--- src/rtl/mac_top_level_if.sv ---
// Operand/result bundle between a MAC client and the MAC engine.
interface mac_top_level_if #(
  parameter int IN_W  = 8,
  parameter int OUT_W = 25
);
  logic                    valid_input;
  logic                    last_input;
  logic                    mode;
  logic signed [IN_W-1:0]  num_a;
  logic signed [IN_W-1:0]  num_x;
  logic signed [IN_W-1:0]  num_b;
  logic signed [IN_W-1:0]  num_c;
  logic signed [OUT_W-1:0] final_output;
  logic                    valid_output;

  modport master (
    output valid_input, last_input, mode, num_a, num_x, num_b, num_c,
    input  final_output, valid_output
  );

  modport slave (
    input  valid_input, last_input, mode, num_a, num_x, num_b, num_c,
    output final_output, valid_output
  );
endinterface

--- src/rtl/mac_top_level.sv ---
// Signed MAC engine: trinomial (a*x+b)*x+c (mode=1) or running sum of products (mode=0).
//  state  | meaning
//  IDLE   | waiting for valid_input
//  TRI_S1 | trinomial: computing p1 = a*x + b
//  TRI_S2 | trinomial: computing p1*x + c, result edge
//  OUT    | valid_output high this cycle; accepts a new input like IDLE
module mac_top_level #(
  parameter int IN_W  = 8,
  parameter int OUT_W = 25
) (
  input logic            clk,
  input logic            reset,
  mac_top_level_if.slave bus
);
  localparam int P1_W = 2*IN_W + 1;

  typedef enum logic [1:0] {IDLE, TRI_S1, TRI_S2, OUT} state_t;

  state_t state, state_n;
  logic   accept;
  logic   set_valid;

  logic                    mode_q;
  logic signed [IN_W-1:0]  a_q, x_q, b_q, c_q;
  logic signed [P1_W-1:0]  p1_q;
  logic signed [OUT_W-1:0] acc_q;

  logic signed [P1_W-1:0]  a_p, x_p, b_p, p1_d;
  logic signed [OUT_W-1:0] a_in_o, x_in_o, acc_base, sump_sum;
  logic signed [OUT_W-1:0] p1_o, x_o, c_o, tri_res;

  always_ff @(posedge clk or posedge reset) begin
    if (reset) state <= IDLE;
    else       state <= state_n;
  end

  always_comb begin
    state_n   = state;
    accept    = 1'b0;
    set_valid = 1'b0;
    case (state)
      IDLE, OUT: begin
        state_n = IDLE;
        if (bus.valid_input) begin
          accept = 1'b1;
          if (bus.mode) begin
            state_n = TRI_S1;
          end else if (bus.last_input) begin
            state_n   = OUT;
            set_valid = 1'b1;
          end
        end
      end
      TRI_S1: state_n = TRI_S2;
      TRI_S2: begin
        state_n   = OUT;
        set_valid = 1'b1;
      end
      default: state_n = IDLE;
    endcase
  end

  // All products are formed at full result width; the true values always fit, so no truncation occurs.
  assign a_in_o   = {{(OUT_W-IN_W){bus.num_a[IN_W-1]}}, bus.num_a};
  assign x_in_o   = {{(OUT_W-IN_W){bus.num_x[IN_W-1]}}, bus.num_x};
  assign acc_base = (bus.mode == mode_q) ? acc_q : '0;
  assign sump_sum = acc_base + a_in_o * x_in_o;

  assign a_p  = {{(P1_W-IN_W){a_q[IN_W-1]}}, a_q};
  assign x_p  = {{(P1_W-IN_W){x_q[IN_W-1]}}, x_q};
  assign b_p  = {{(P1_W-IN_W){b_q[IN_W-1]}}, b_q};
  assign p1_d = a_p * x_p + b_p;

  assign p1_o    = {{(OUT_W-P1_W){p1_q[P1_W-1]}}, p1_q};
  assign x_o     = {{(OUT_W-IN_W){x_q[IN_W-1]}}, x_q};
  assign c_o     = {{(OUT_W-IN_W){c_q[IN_W-1]}}, c_q};
  assign tri_res = p1_o * x_o + c_o;

  always_ff @(posedge clk or posedge reset) begin
    if (reset) begin
      mode_q           <= 1'b0;
      a_q              <= '0;
      x_q              <= '0;
      b_q              <= '0;
      c_q              <= '0;
      p1_q             <= '0;
      acc_q            <= '0;
      bus.final_output <= '0;
      bus.valid_output <= 1'b0;
    end else begin
      bus.valid_output <= set_valid;
      if (accept) begin
        mode_q <= bus.mode;
        a_q    <= bus.num_a;
        x_q    <= bus.num_x;
        b_q    <= bus.num_b;
        c_q    <= bus.num_c;
        if (!bus.mode) begin
          acc_q            <= sump_sum;
          bus.final_output <= sump_sum;
        end else if (!mode_q) begin
          acc_q <= '0;
        end
      end
      if (state == TRI_S1) p1_q <= p1_d;
      if (state == TRI_S2) bus.final_output <= tri_res;
    end
  end
endmodule

--- src/flat_wrapper.sv ---
// flat-port wrapper written by rule: the top's interface ports become plain ports
module mac_top_level_flat 
#(
  parameter int IN_W  = 8,
  parameter int OUT_W = 25
)
  (clk, reset, bus_valid_input, bus_last_input, bus_mode, bus_num_a, bus_num_x, bus_num_b, bus_num_c, bus_final_output, bus_valid_output);
  mac_top_level_if #(.IN_W(IN_W), .OUT_W(OUT_W)) bus_i ();
  input logic clk;
  input logic reset;
  input wire logic [$bits(bus_i.valid_input)-1:0] bus_valid_input;
  input wire logic [$bits(bus_i.last_input)-1:0] bus_last_input;
  input wire logic [$bits(bus_i.mode)-1:0] bus_mode;
  input wire logic [$bits(bus_i.num_a)-1:0] bus_num_a;
  input wire logic [$bits(bus_i.num_x)-1:0] bus_num_x;
  input wire logic [$bits(bus_i.num_b)-1:0] bus_num_b;
  input wire logic [$bits(bus_i.num_c)-1:0] bus_num_c;
  output wire logic [$bits(bus_i.final_output)-1:0] bus_final_output;
  output wire logic [$bits(bus_i.valid_output)-1:0] bus_valid_output;
  assign bus_i.valid_input = bus_valid_input;
  assign bus_i.last_input = bus_last_input;
  assign bus_i.mode = bus_mode;
  assign bus_i.num_a = bus_num_a;
  assign bus_i.num_x = bus_num_x;
  assign bus_i.num_b = bus_num_b;
  assign bus_i.num_c = bus_num_c;
  assign bus_final_output = bus_i.final_output;
  assign bus_valid_output = bus_i.valid_output;
  mac_top_level #(.IN_W(IN_W), .OUT_W(OUT_W)) u_core (.clk(clk), .reset(reset), .bus(bus_i));
endmodule
--- config.mk ---
export PLATFORM = ihp-sg13g2
export DESIGN_NAME = mac_top_level_flat
export DESIGN_NICKNAME = d
export VERILOG_FILES = /design/src/rtl/mac_top_level_if.sv /design/src/rtl/mac_top_level.sv /design/src/flat_wrapper.sv
export SDC_FILE = /design/constraint.sdc
export NUM_CORES = 1
export LEC_CHECK = 0
export BUFFER_PORTS_ARGS = -buffer_cell sg13g2_buf_2
export CAP_MARGIN = 20
export CORE_MARGIN = 18
export CORE_UTILIZATION = 43
export DETAILED_ROUTE_END_ITERATION = 7
export HOLD_SLACK_MARGIN = 0.02
export SYNTH_ARGS = -nofsm -noshare
export SYNTH_HDL_FRONTEND = slang
export SYNTH_SLANG_ARGS = --single-unit
--- constraint.sdc ---
create_clock -name clk -period 4.05 [get_ports clk]
set_input_delay 0.6075 -clock clk [delete_from_list [all_inputs] [get_ports clk]]
set_output_delay 0.6075 -clock clk [all_outputs]
set_load 0.005 [all_outputs]
; Word-level counts from Yosys, hierarchy flattened
; Cells that the tools add are included.
[totals]
elab_cells = 43
out_inout_bits = 26
ff_bits = 103
input_bits = 37
[op_classes]
muxes = 16
n_eq_ne = 6
add_sub_neg = 3
reduce_logical = 5
mul = 3
[op_table]
columns = operator, count
row1 = 2-to-1 mux 25 bit, 6
row2 = multiplier 8 x 8 -> 16 bit, 2
row3 = adder 25 bit, 1
row4 = adder 25 x 8 -> 25 bit, 1
row5 = multiplier 17 x 8 -> 25 bit, 1
row6 = adder 16 x 8 -> 17 bit, 1
row7 = 2-to-1 mux 2 bit, 3
row8 = case mux 2 bit (3 select lines), 1
row9 = 2-to-1 mux 1 bit, 5
row10 = equality test 2 bit (second input constant), 2
row11 = AND reduction 2 bit, 2
row12 = equality test 2 x 1 -> 1 bit (second input constant), 1
row13 = logical NOT 2 bit, 1
row14 = inequality test 2 x 1 -> 1 bit (second input constant), 1
row15 = inequality test 2 bit (second input constant), 1
row16 = case mux 1 bit (2 select lines), 1
row17 = nonzero test 2 bit, 1
row18 = OR reduction 2 bit, 1
row19 = equality test 1 bit, 1

; Longest topological paths before layout
; Gate-level depths: netlist (run 1).
[depth]
word_depth = 6
ltp_mapped = 32
depth_no_buf = 21

; Worst setup path before layout (run 1)
; No wires, ideal clock.
[synth_timing]
path_kind = input to register
from = input port bus_num_a[2]
to = register u_core.bus.final_output[24] (netlist name)
required_time_ns = 3.922
arrival_time_ns = 3.871
path_slack_ns = 0.050
path_stages = 27
setup_time_ns = 0.128
n_path_buf = 6
path_cell_list = buf_8 buf_8 nand2_1 o21ai_1 xor2_1 a21oi_1 nor2b_1 xnor2_1 mux2_1 buf_2 o21ai_1 a221oi_1 buf_2 a221oi_1 xor2_1 a221oi_1 and4_1 a22oi_1 buf_8 o21ai_1 a221oi_1 o21ai_1 buf_2 mux2_1 xor2_1 a21oi_1 o21ai_1
[synth_via]
elab_chain_len = 5
[synth_lines]
columns = element, line
row1 = start: declaration, flat_wrapper.sv:14  ; input wire logic [$bits(bus_i.num_a)-1:0] bus_num_a;
row2 = multiplier 8 x 8 -> 16 bit, mac_top_level.sv:67  ; assign sump_sum = acc_base + a_in_o * x_in_o;
row3 = adder 25 bit, mac_top_level.sv:67
row4 = 2-to-1 mux 25 bit, mac_top_level.sv:98  ; if (!bus.mode) begin
row5 = 2-to-1 mux 25 bit, mac_top_level.sv:92  ; if (accept) begin
row6 = 2-to-1 mux 25 bit, mac_top_level.sv:106  ; if (state == TRI_S2) bus.final_output <= tri_res;
; No other way between the ends. The select of a mux whose other input is x is not followed.
; A chain may end at the register's enable or synchronous reset.

; Final worst setup path (run 1)
[layout_timing]
from = input port bus_num_a[6]
to = register u_core.bus.final_output[21] (netlist name)
[layout_via]
elab_chain_len = 5
[layout_lines]
columns = element, line
row1 = multiplier 8 x 8 -> 16 bit, mac_top_level.sv:67
row2 = adder 25 bit, mac_top_level.sv:67
row3 = 2-to-1 mux 25 bit, mac_top_level.sv:98
row4 = 2-to-1 mux 25 bit, mac_top_level.sv:92
row5 = 2-to-1 mux 25 bit, mac_top_level.sv:106
; No other way between the ends. The select of a mux whose other input is x is not followed.

==> metrics.txt, run 1 <==
GRT Total Usage=9.84%; Chip Width=321 um; worst slew pin tran=602 ps; largest net degree at the start of global routing=17; Top Metal Used=Metal5; CP Launch Type=input pin; XOR/XNOR share of the synthesized area=21.4%; layout cell share with drive strength beyond 1=6.76%; initial antenna violation count=0; setup_tns=0 ps; Die H=321 um; sum of net half-perimeters after detailed placement=67000 um; register area share after synthesis=14.3%; total global routing overflow=0; CTS H-tree lvls=4; clock-pin slew on the worst setup and hold paths=30 ps; critical path endpoint category=flip-flop; Worst-Skew Late Latency=230 ps; Synth Register Bits=102; critical path data arrival time=4030 ps; HP Class=flip-flop to flip-flop; Antenna diodes=0; worst hold slack=282 ps; largest family of logic cells by synthesized area=simple AND/OR/NAND/NOR gates; CTS Root Cell=buf_16; DRC errors left=0; vias after detailed routing=21600; Layout Skew=16.4 ps; Max FO, Critical Path=7; post-route ant nets=0; worst hold path stage count=2; synthesized cell area=34900 um2; GPL Wtd Cong=0.520; Layout Nets=3418; simple-gate portion of the synthesized area=29.5%; core area=80700 um2; post-layout min period=3930 ps; f_max=0.255 GHz; die footprint=103000 um2; Metal4 wire length=5920 um; number of global-route vias before repair=19800; Max clock buf depth=2; Ys Warns=1; ys flop type=dfrbpq_1; DR vias/cell=6.38; effective utilization at floorplan=43.3%; worst-case reg-to-reg path depth=21; top post-synthesis cells by area=xnor2_1 (16%), dfrbpq_1 (14%), nand2_1 (11%), o21ai_1 (9.3%), xor2_1 (5.6%); Max Cap Viol=0; Yosys top cell area share=15.7%; cts bufs inserted=17; synth cell count leaders=nand2_1 (509), xnor2_1 (379), o21ai_1 (357), buf_1 (269), nor2_1 (223); cell taking the most area after synthesis=xnor2_1; # Taps=0; first-pass GRT wire length=125000 um; Final Util=47.4%; final setup vio count=0; Mapped Nets=3144; failing checks=fanout limit; Hold Violations, Final=0; Slew HR=76.0%; 1st-pass router iterations=5; per-cell routed wire length=23.8 um; Critical Path RT=4160 ps; max incr delay on CP=210 ps; Worst path slowest cell=and4_2; area grow syn2layout=9.44%; most used cell, CP=a221oi_1; most common cell in the netlist=nand2_1; Crit Path Category=input pin to flip-flop; Slew Viols, Final=0; post-synthesis compound-gate area fraction=21.6%; Ports=63; max-fanout violation count=1; Post-Synthesis Cells=3107; Metal3 wire len=31700 um; outcome=finished with violations; Netlist cell types=36; syn_area_per_cell=11.2 um2; FP Rows=75; multiplexer area fraction after synthesis=3.48%; DRT Wirelength=80800 um; CTS tree=done; clock sink total=102; Port Buffers=62; Final period util=97.0%; RSZ-0062 raised after global routing=yes; WL Metal2=43200 um; drt first-iter violations=1442
[repair_timing]
item                       CTS  global route
resized for setup            0           106
setup buffers                0            56
hold buffers                 0             0
setup endpoints to repair    0            22
[routing by layer]
metal / up-vias / track usage (%)
Metal1: 10900 / -
Metal2: 9730 / 26.6
Metal3: 929 / 13.8
Metal4: 9 / 0.306
Metal5: - / 0
[critical path, delay by kind of cell]
family,cells,cell delay [ps]
AOI/OAI and AO/OA,12,1570
buffers and inverters,6,670
and+or+nand+nor,6,700
muxes,1,120
xor gates and xnor gates,2,350
[cell usage in the layout, fill, tap and decap left out, types with 83 or more instances in the layout]
master,netlist,routed
nand2b_1,84,83
nand3_1,83,83
o21ai_1,357,357
dfrbpq_1,102,100
nand2_1,509,500
a21oi_1,194,186
xnor2_1,379,379
buf_2,47,120
inv_1,75,84
a22oi_1,88,88
buf_1,269,441
nor2_1,223,220
xor2_1,136,136
and2_1,88,87
[final cells by class]
cell class	instances	area, um2
clock inverter	10	54.4
inverter	77	425
clock buffer	17	771
fill	5077	42400
timing repair buffer	602	5280
multi-input combinational	2581	26700
sequential	102	5000
[cells by family (layout without fill, tap and decap cells)]
logic type	after synthesis	in the layout
buf+inv	424	706
mux	67	67
flops	102	102
xor+xnor	515	515
simple gates	1243	1243
compound gates	756	756
[flip-flops by register name, summed over array words and instances, names as in the netlist]
name                     flops
u_core.acc_q                25
u_core.state                 2
u_core.c_q                   8
u_core.mode_q                1
u_core.bus.valid_output      1
u_core.p1_q                 16
u_core.b_q                   8
u_core.x_q                   8
u_core.a_q                   8
u_core.bus.final_output     25
[per-stage QoR]
stage / cell area, um2 / worst slack, ps / instances
final: 38200 / 122 / 3389
after CTS: 37200 / 82.1 / 3334
after detailed placement: 36400 / -200 / 3307
after global routing: 38200 / -100 / 3389
after global placement: 36400 / -52.7 / 3307
after floorplan: 34900 / 50.5 / 3107
[path summary, 6_finish.rpt]
path | to | slack (ps) | start
hold / removal | u_core.p1_q[4]$_DFFE_PP0P_ | 280 | u_core.p1_q[4]$_DFFE_PP0P_
setup / recovery | u_core.bus.final_output[21]$_DFFE_PP0P_ | 120 | bus_num_a[6]
hold reg to reg | u_core.p1_q[4]$_DFFE_PP0P_ | 280 | u_core.p1_q[4]$_DFFE_PP0P_
min in group asynchronous | u_core.b_q[7]$_DFFE_PP0P_ | 630 | reset
setup reg to reg | u_core.bus.final_output[22]$_DFFE_PP0P_ | 290 | u_core.p1_q[1]$_DFFE_PP0P_
max in group asynchronous | u_core.acc_q[22]$_DFFE_PP0P_ | 2280 | reset
Power of run 1 is not shown: default switching activity piles up to over one toggle a cycle in this logic, so the estimate is an artifact.
==> run 2, diff against run 1 <==
==> constraint.sdc (replaced) <==
create_clock -name clk -period 4.05 [get_ports clk]
set_input_delay 0.81 -clock clk [delete_from_list [all_inputs] [get_ports clk]]
set_output_delay 0.81 -clock clk [all_outputs]
set_load 0.005 [all_outputs]
==> metrics.txt, run 2 (synthesized netlist as in run 1, its figures left out) <==
vias after detailed routing=22400 (+3.7%); commonest non-fill, non-tap cells in the layout=buf_1 (579), nand2_1 (487), xnor2_1 (379); largest net degree at the start of global routing=17 (unchanged); most used cell, CP=buf_1; fill count=5038 (-0.77%); HP Class=flip-flop to flip-flop; max incr delay on CP=210 ps (about the same); initial antenna violation count=0 (unchanged); cts hold-fix bufs=0 (unchanged); core area=80700 um2 (unchanged); worst setup margin=-431 ps (-553 ps); worst slew pin tran=538 ps (-64.2 ps); number of global-route vias before repair=20400 (+2.9%); Metal3 wire len=32100 um (+1.3%); failing checks=fanout limit, setup timing; most common cell after layout, fill and taps aside=buf_1; CTS H-tree lvls=4 (unchanged); die footprint=103000 um2 (unchanged); area of the multi-input gates=26800 um2 (+0.31%); Layout Nets=3564 (+4.3%); 1st-pass router iterations=5 (unchanged); Port Buffers=62 (unchanged); Die H=321 um (unchanged); RSZ-0062 raised after global routing=yes; Max FO, Critical Path=8 (+1); outcome=finished with violations; Slew HR=78.5% (+2.6 points); max-fanout violation count=1 (unchanged); CP Launch Type=input pin; post-layout min period=4480 ps (+553 ps); total global routing overflow=0 (unchanged); critical path endpoint category=flip-flop; first-pass GRT wire length=127000 um (+2.0%); CTS Root Cell=buf_16; Reg area=5000 um2 (about the same); WL Metal2=44100 um (+2.2%); Antenna diodes=0 (unchanged); clock sink total=102 (unchanged); Worst-Skew Late Latency=230 ps (about the same); drt first-iter violations=1625 (+13%); Hold Violations, Final=0 (unchanged); final setup vio count=11 (+11); Critical Path RT=4140 ps (-20 ps); Ports=63 (unchanged); Regs by FF count=u_core.acc_q (25), u_core.bus.final_output (25), u_core.p1_q (16); layout cell share with drive strength beyond 1=7.13% (+0.37 points); Layout Skew=13.1 ps (-3.36 ps); DR vias/cell=6.34 (-0.60%); Chip Width=321 um (unchanged); CTS tree=done; # Taps=0 (unchanged); effective utilization at floorplan=43.3% (unchanged); DRC errors left=0 (unchanged); f_max=0.223 GHz (-12%); per-cell routed wire length=23.5 um (-1.4%); Max clock buf depth=2 (unchanged); Metal4 wire length=6930 um (+17%); GRT Total Usage=10.0% (+0.16 points); Worst path slowest cell=o21ai_1; sum of net half-perimeters after detailed placement=67800 um (+1.2%); Final Util=48.9% (+1.5 points); FP Rows=75 (unchanged); area grow syn2layout=12.8%; Crit Path Category=input pin to flip-flop; GPL Wtd Cong=0.524 (+0.75%); DRT Wirelength=83100 um (+2.9%); Slew Viols, Final=0 (unchanged); clock-pin slew on the worst setup and hold paths=30 ps (about the same); Final period util=111% (+14 points); post-route ant nets=0 (unchanged); cts bufs inserted=17 (unchanged); critical path data arrival time=4570 ps (+540 ps); Max Cap Viol=0 (unchanged)
run 2: per-stage QoR:
stage          hold WS, ps  setup slack [ps]  cells  cell area [um2]  TNS, ps
2_1_floorplan          266             -64.5   3107            35000     -128
3_3_place_gp           285              -368   3386            37000    -4870
3_5_place_dp           295              -425   3386            37000    -6570
4_1_cts                304             0.614   3428            37900        0
5_1_grt                317              -581   3535            39400    -5110
6_report               309              -431   3535            39400    -1160
run 2: final cells by class:
class                      count  share of cell area (%)
clock buffer                  17                    1.96
clock inverter                10                   0.138
inverter                      77                    1.08
multi-input combinational   2581                    68.0
sequential                   102                    12.7
timing repair buffer         748                    16.2
run 2: worst paths after layout:
path                            slack [ps]                          from                                       to  depth (start not counted)
worst max-delay path                  -430                  bus_num_a[0]   u_core.bus.final_output[3]$_DFFE_PP0P_                         42
worst min-delay path                   310  u_core.acc_q[24]$_DFFE_PP0P_             u_core.acc_q[24]$_DFFE_PP0P_                          2
worst max register to register         190     u_core.x_q[4]$_DFFE_PP0P_  u_core.bus.final_output[22]$_DFFE_PP0P_                         23
worst min register to register         310  u_core.acc_q[24]$_DFFE_PP0P_             u_core.acc_q[24]$_DFFE_PP0P_                          2
max in group asynchronous             2190                         reset                u_core.c_q[2]$_DFFE_PP0P_                          6
min in group asynchronous              920                         reset                u_core.b_q[7]$_DFFE_PP0P_                          2
run 2: critical path: cells and delay by family:
| family | cells | cell delay, ps |
|---|---|---|
| buffers and inverters | 34 | 2710 |
| XOR/XNOR | 1 | 120 |
| AO/OA/AOI/OAI | 4 | 460 |
| AND/OR/NAND/NOR | 3 | 410 |
run 2: repair_timing:
item	CTS	global route
resized for setup	5	117
pin swaps	10	117
setup buffers	15	113
setup endpoints to repair	12	23
run 2: routing by layer:
metal,vias up,global-route usage [%],part of all wire [%]
Metal5,-,0,0.038
Metal4,10,0.749,8.3
Metal3,962,14.0,39
Metal2,10200,26.6,53
Metal1,11300,-,-
Power of run 2 is left out for the same reason.
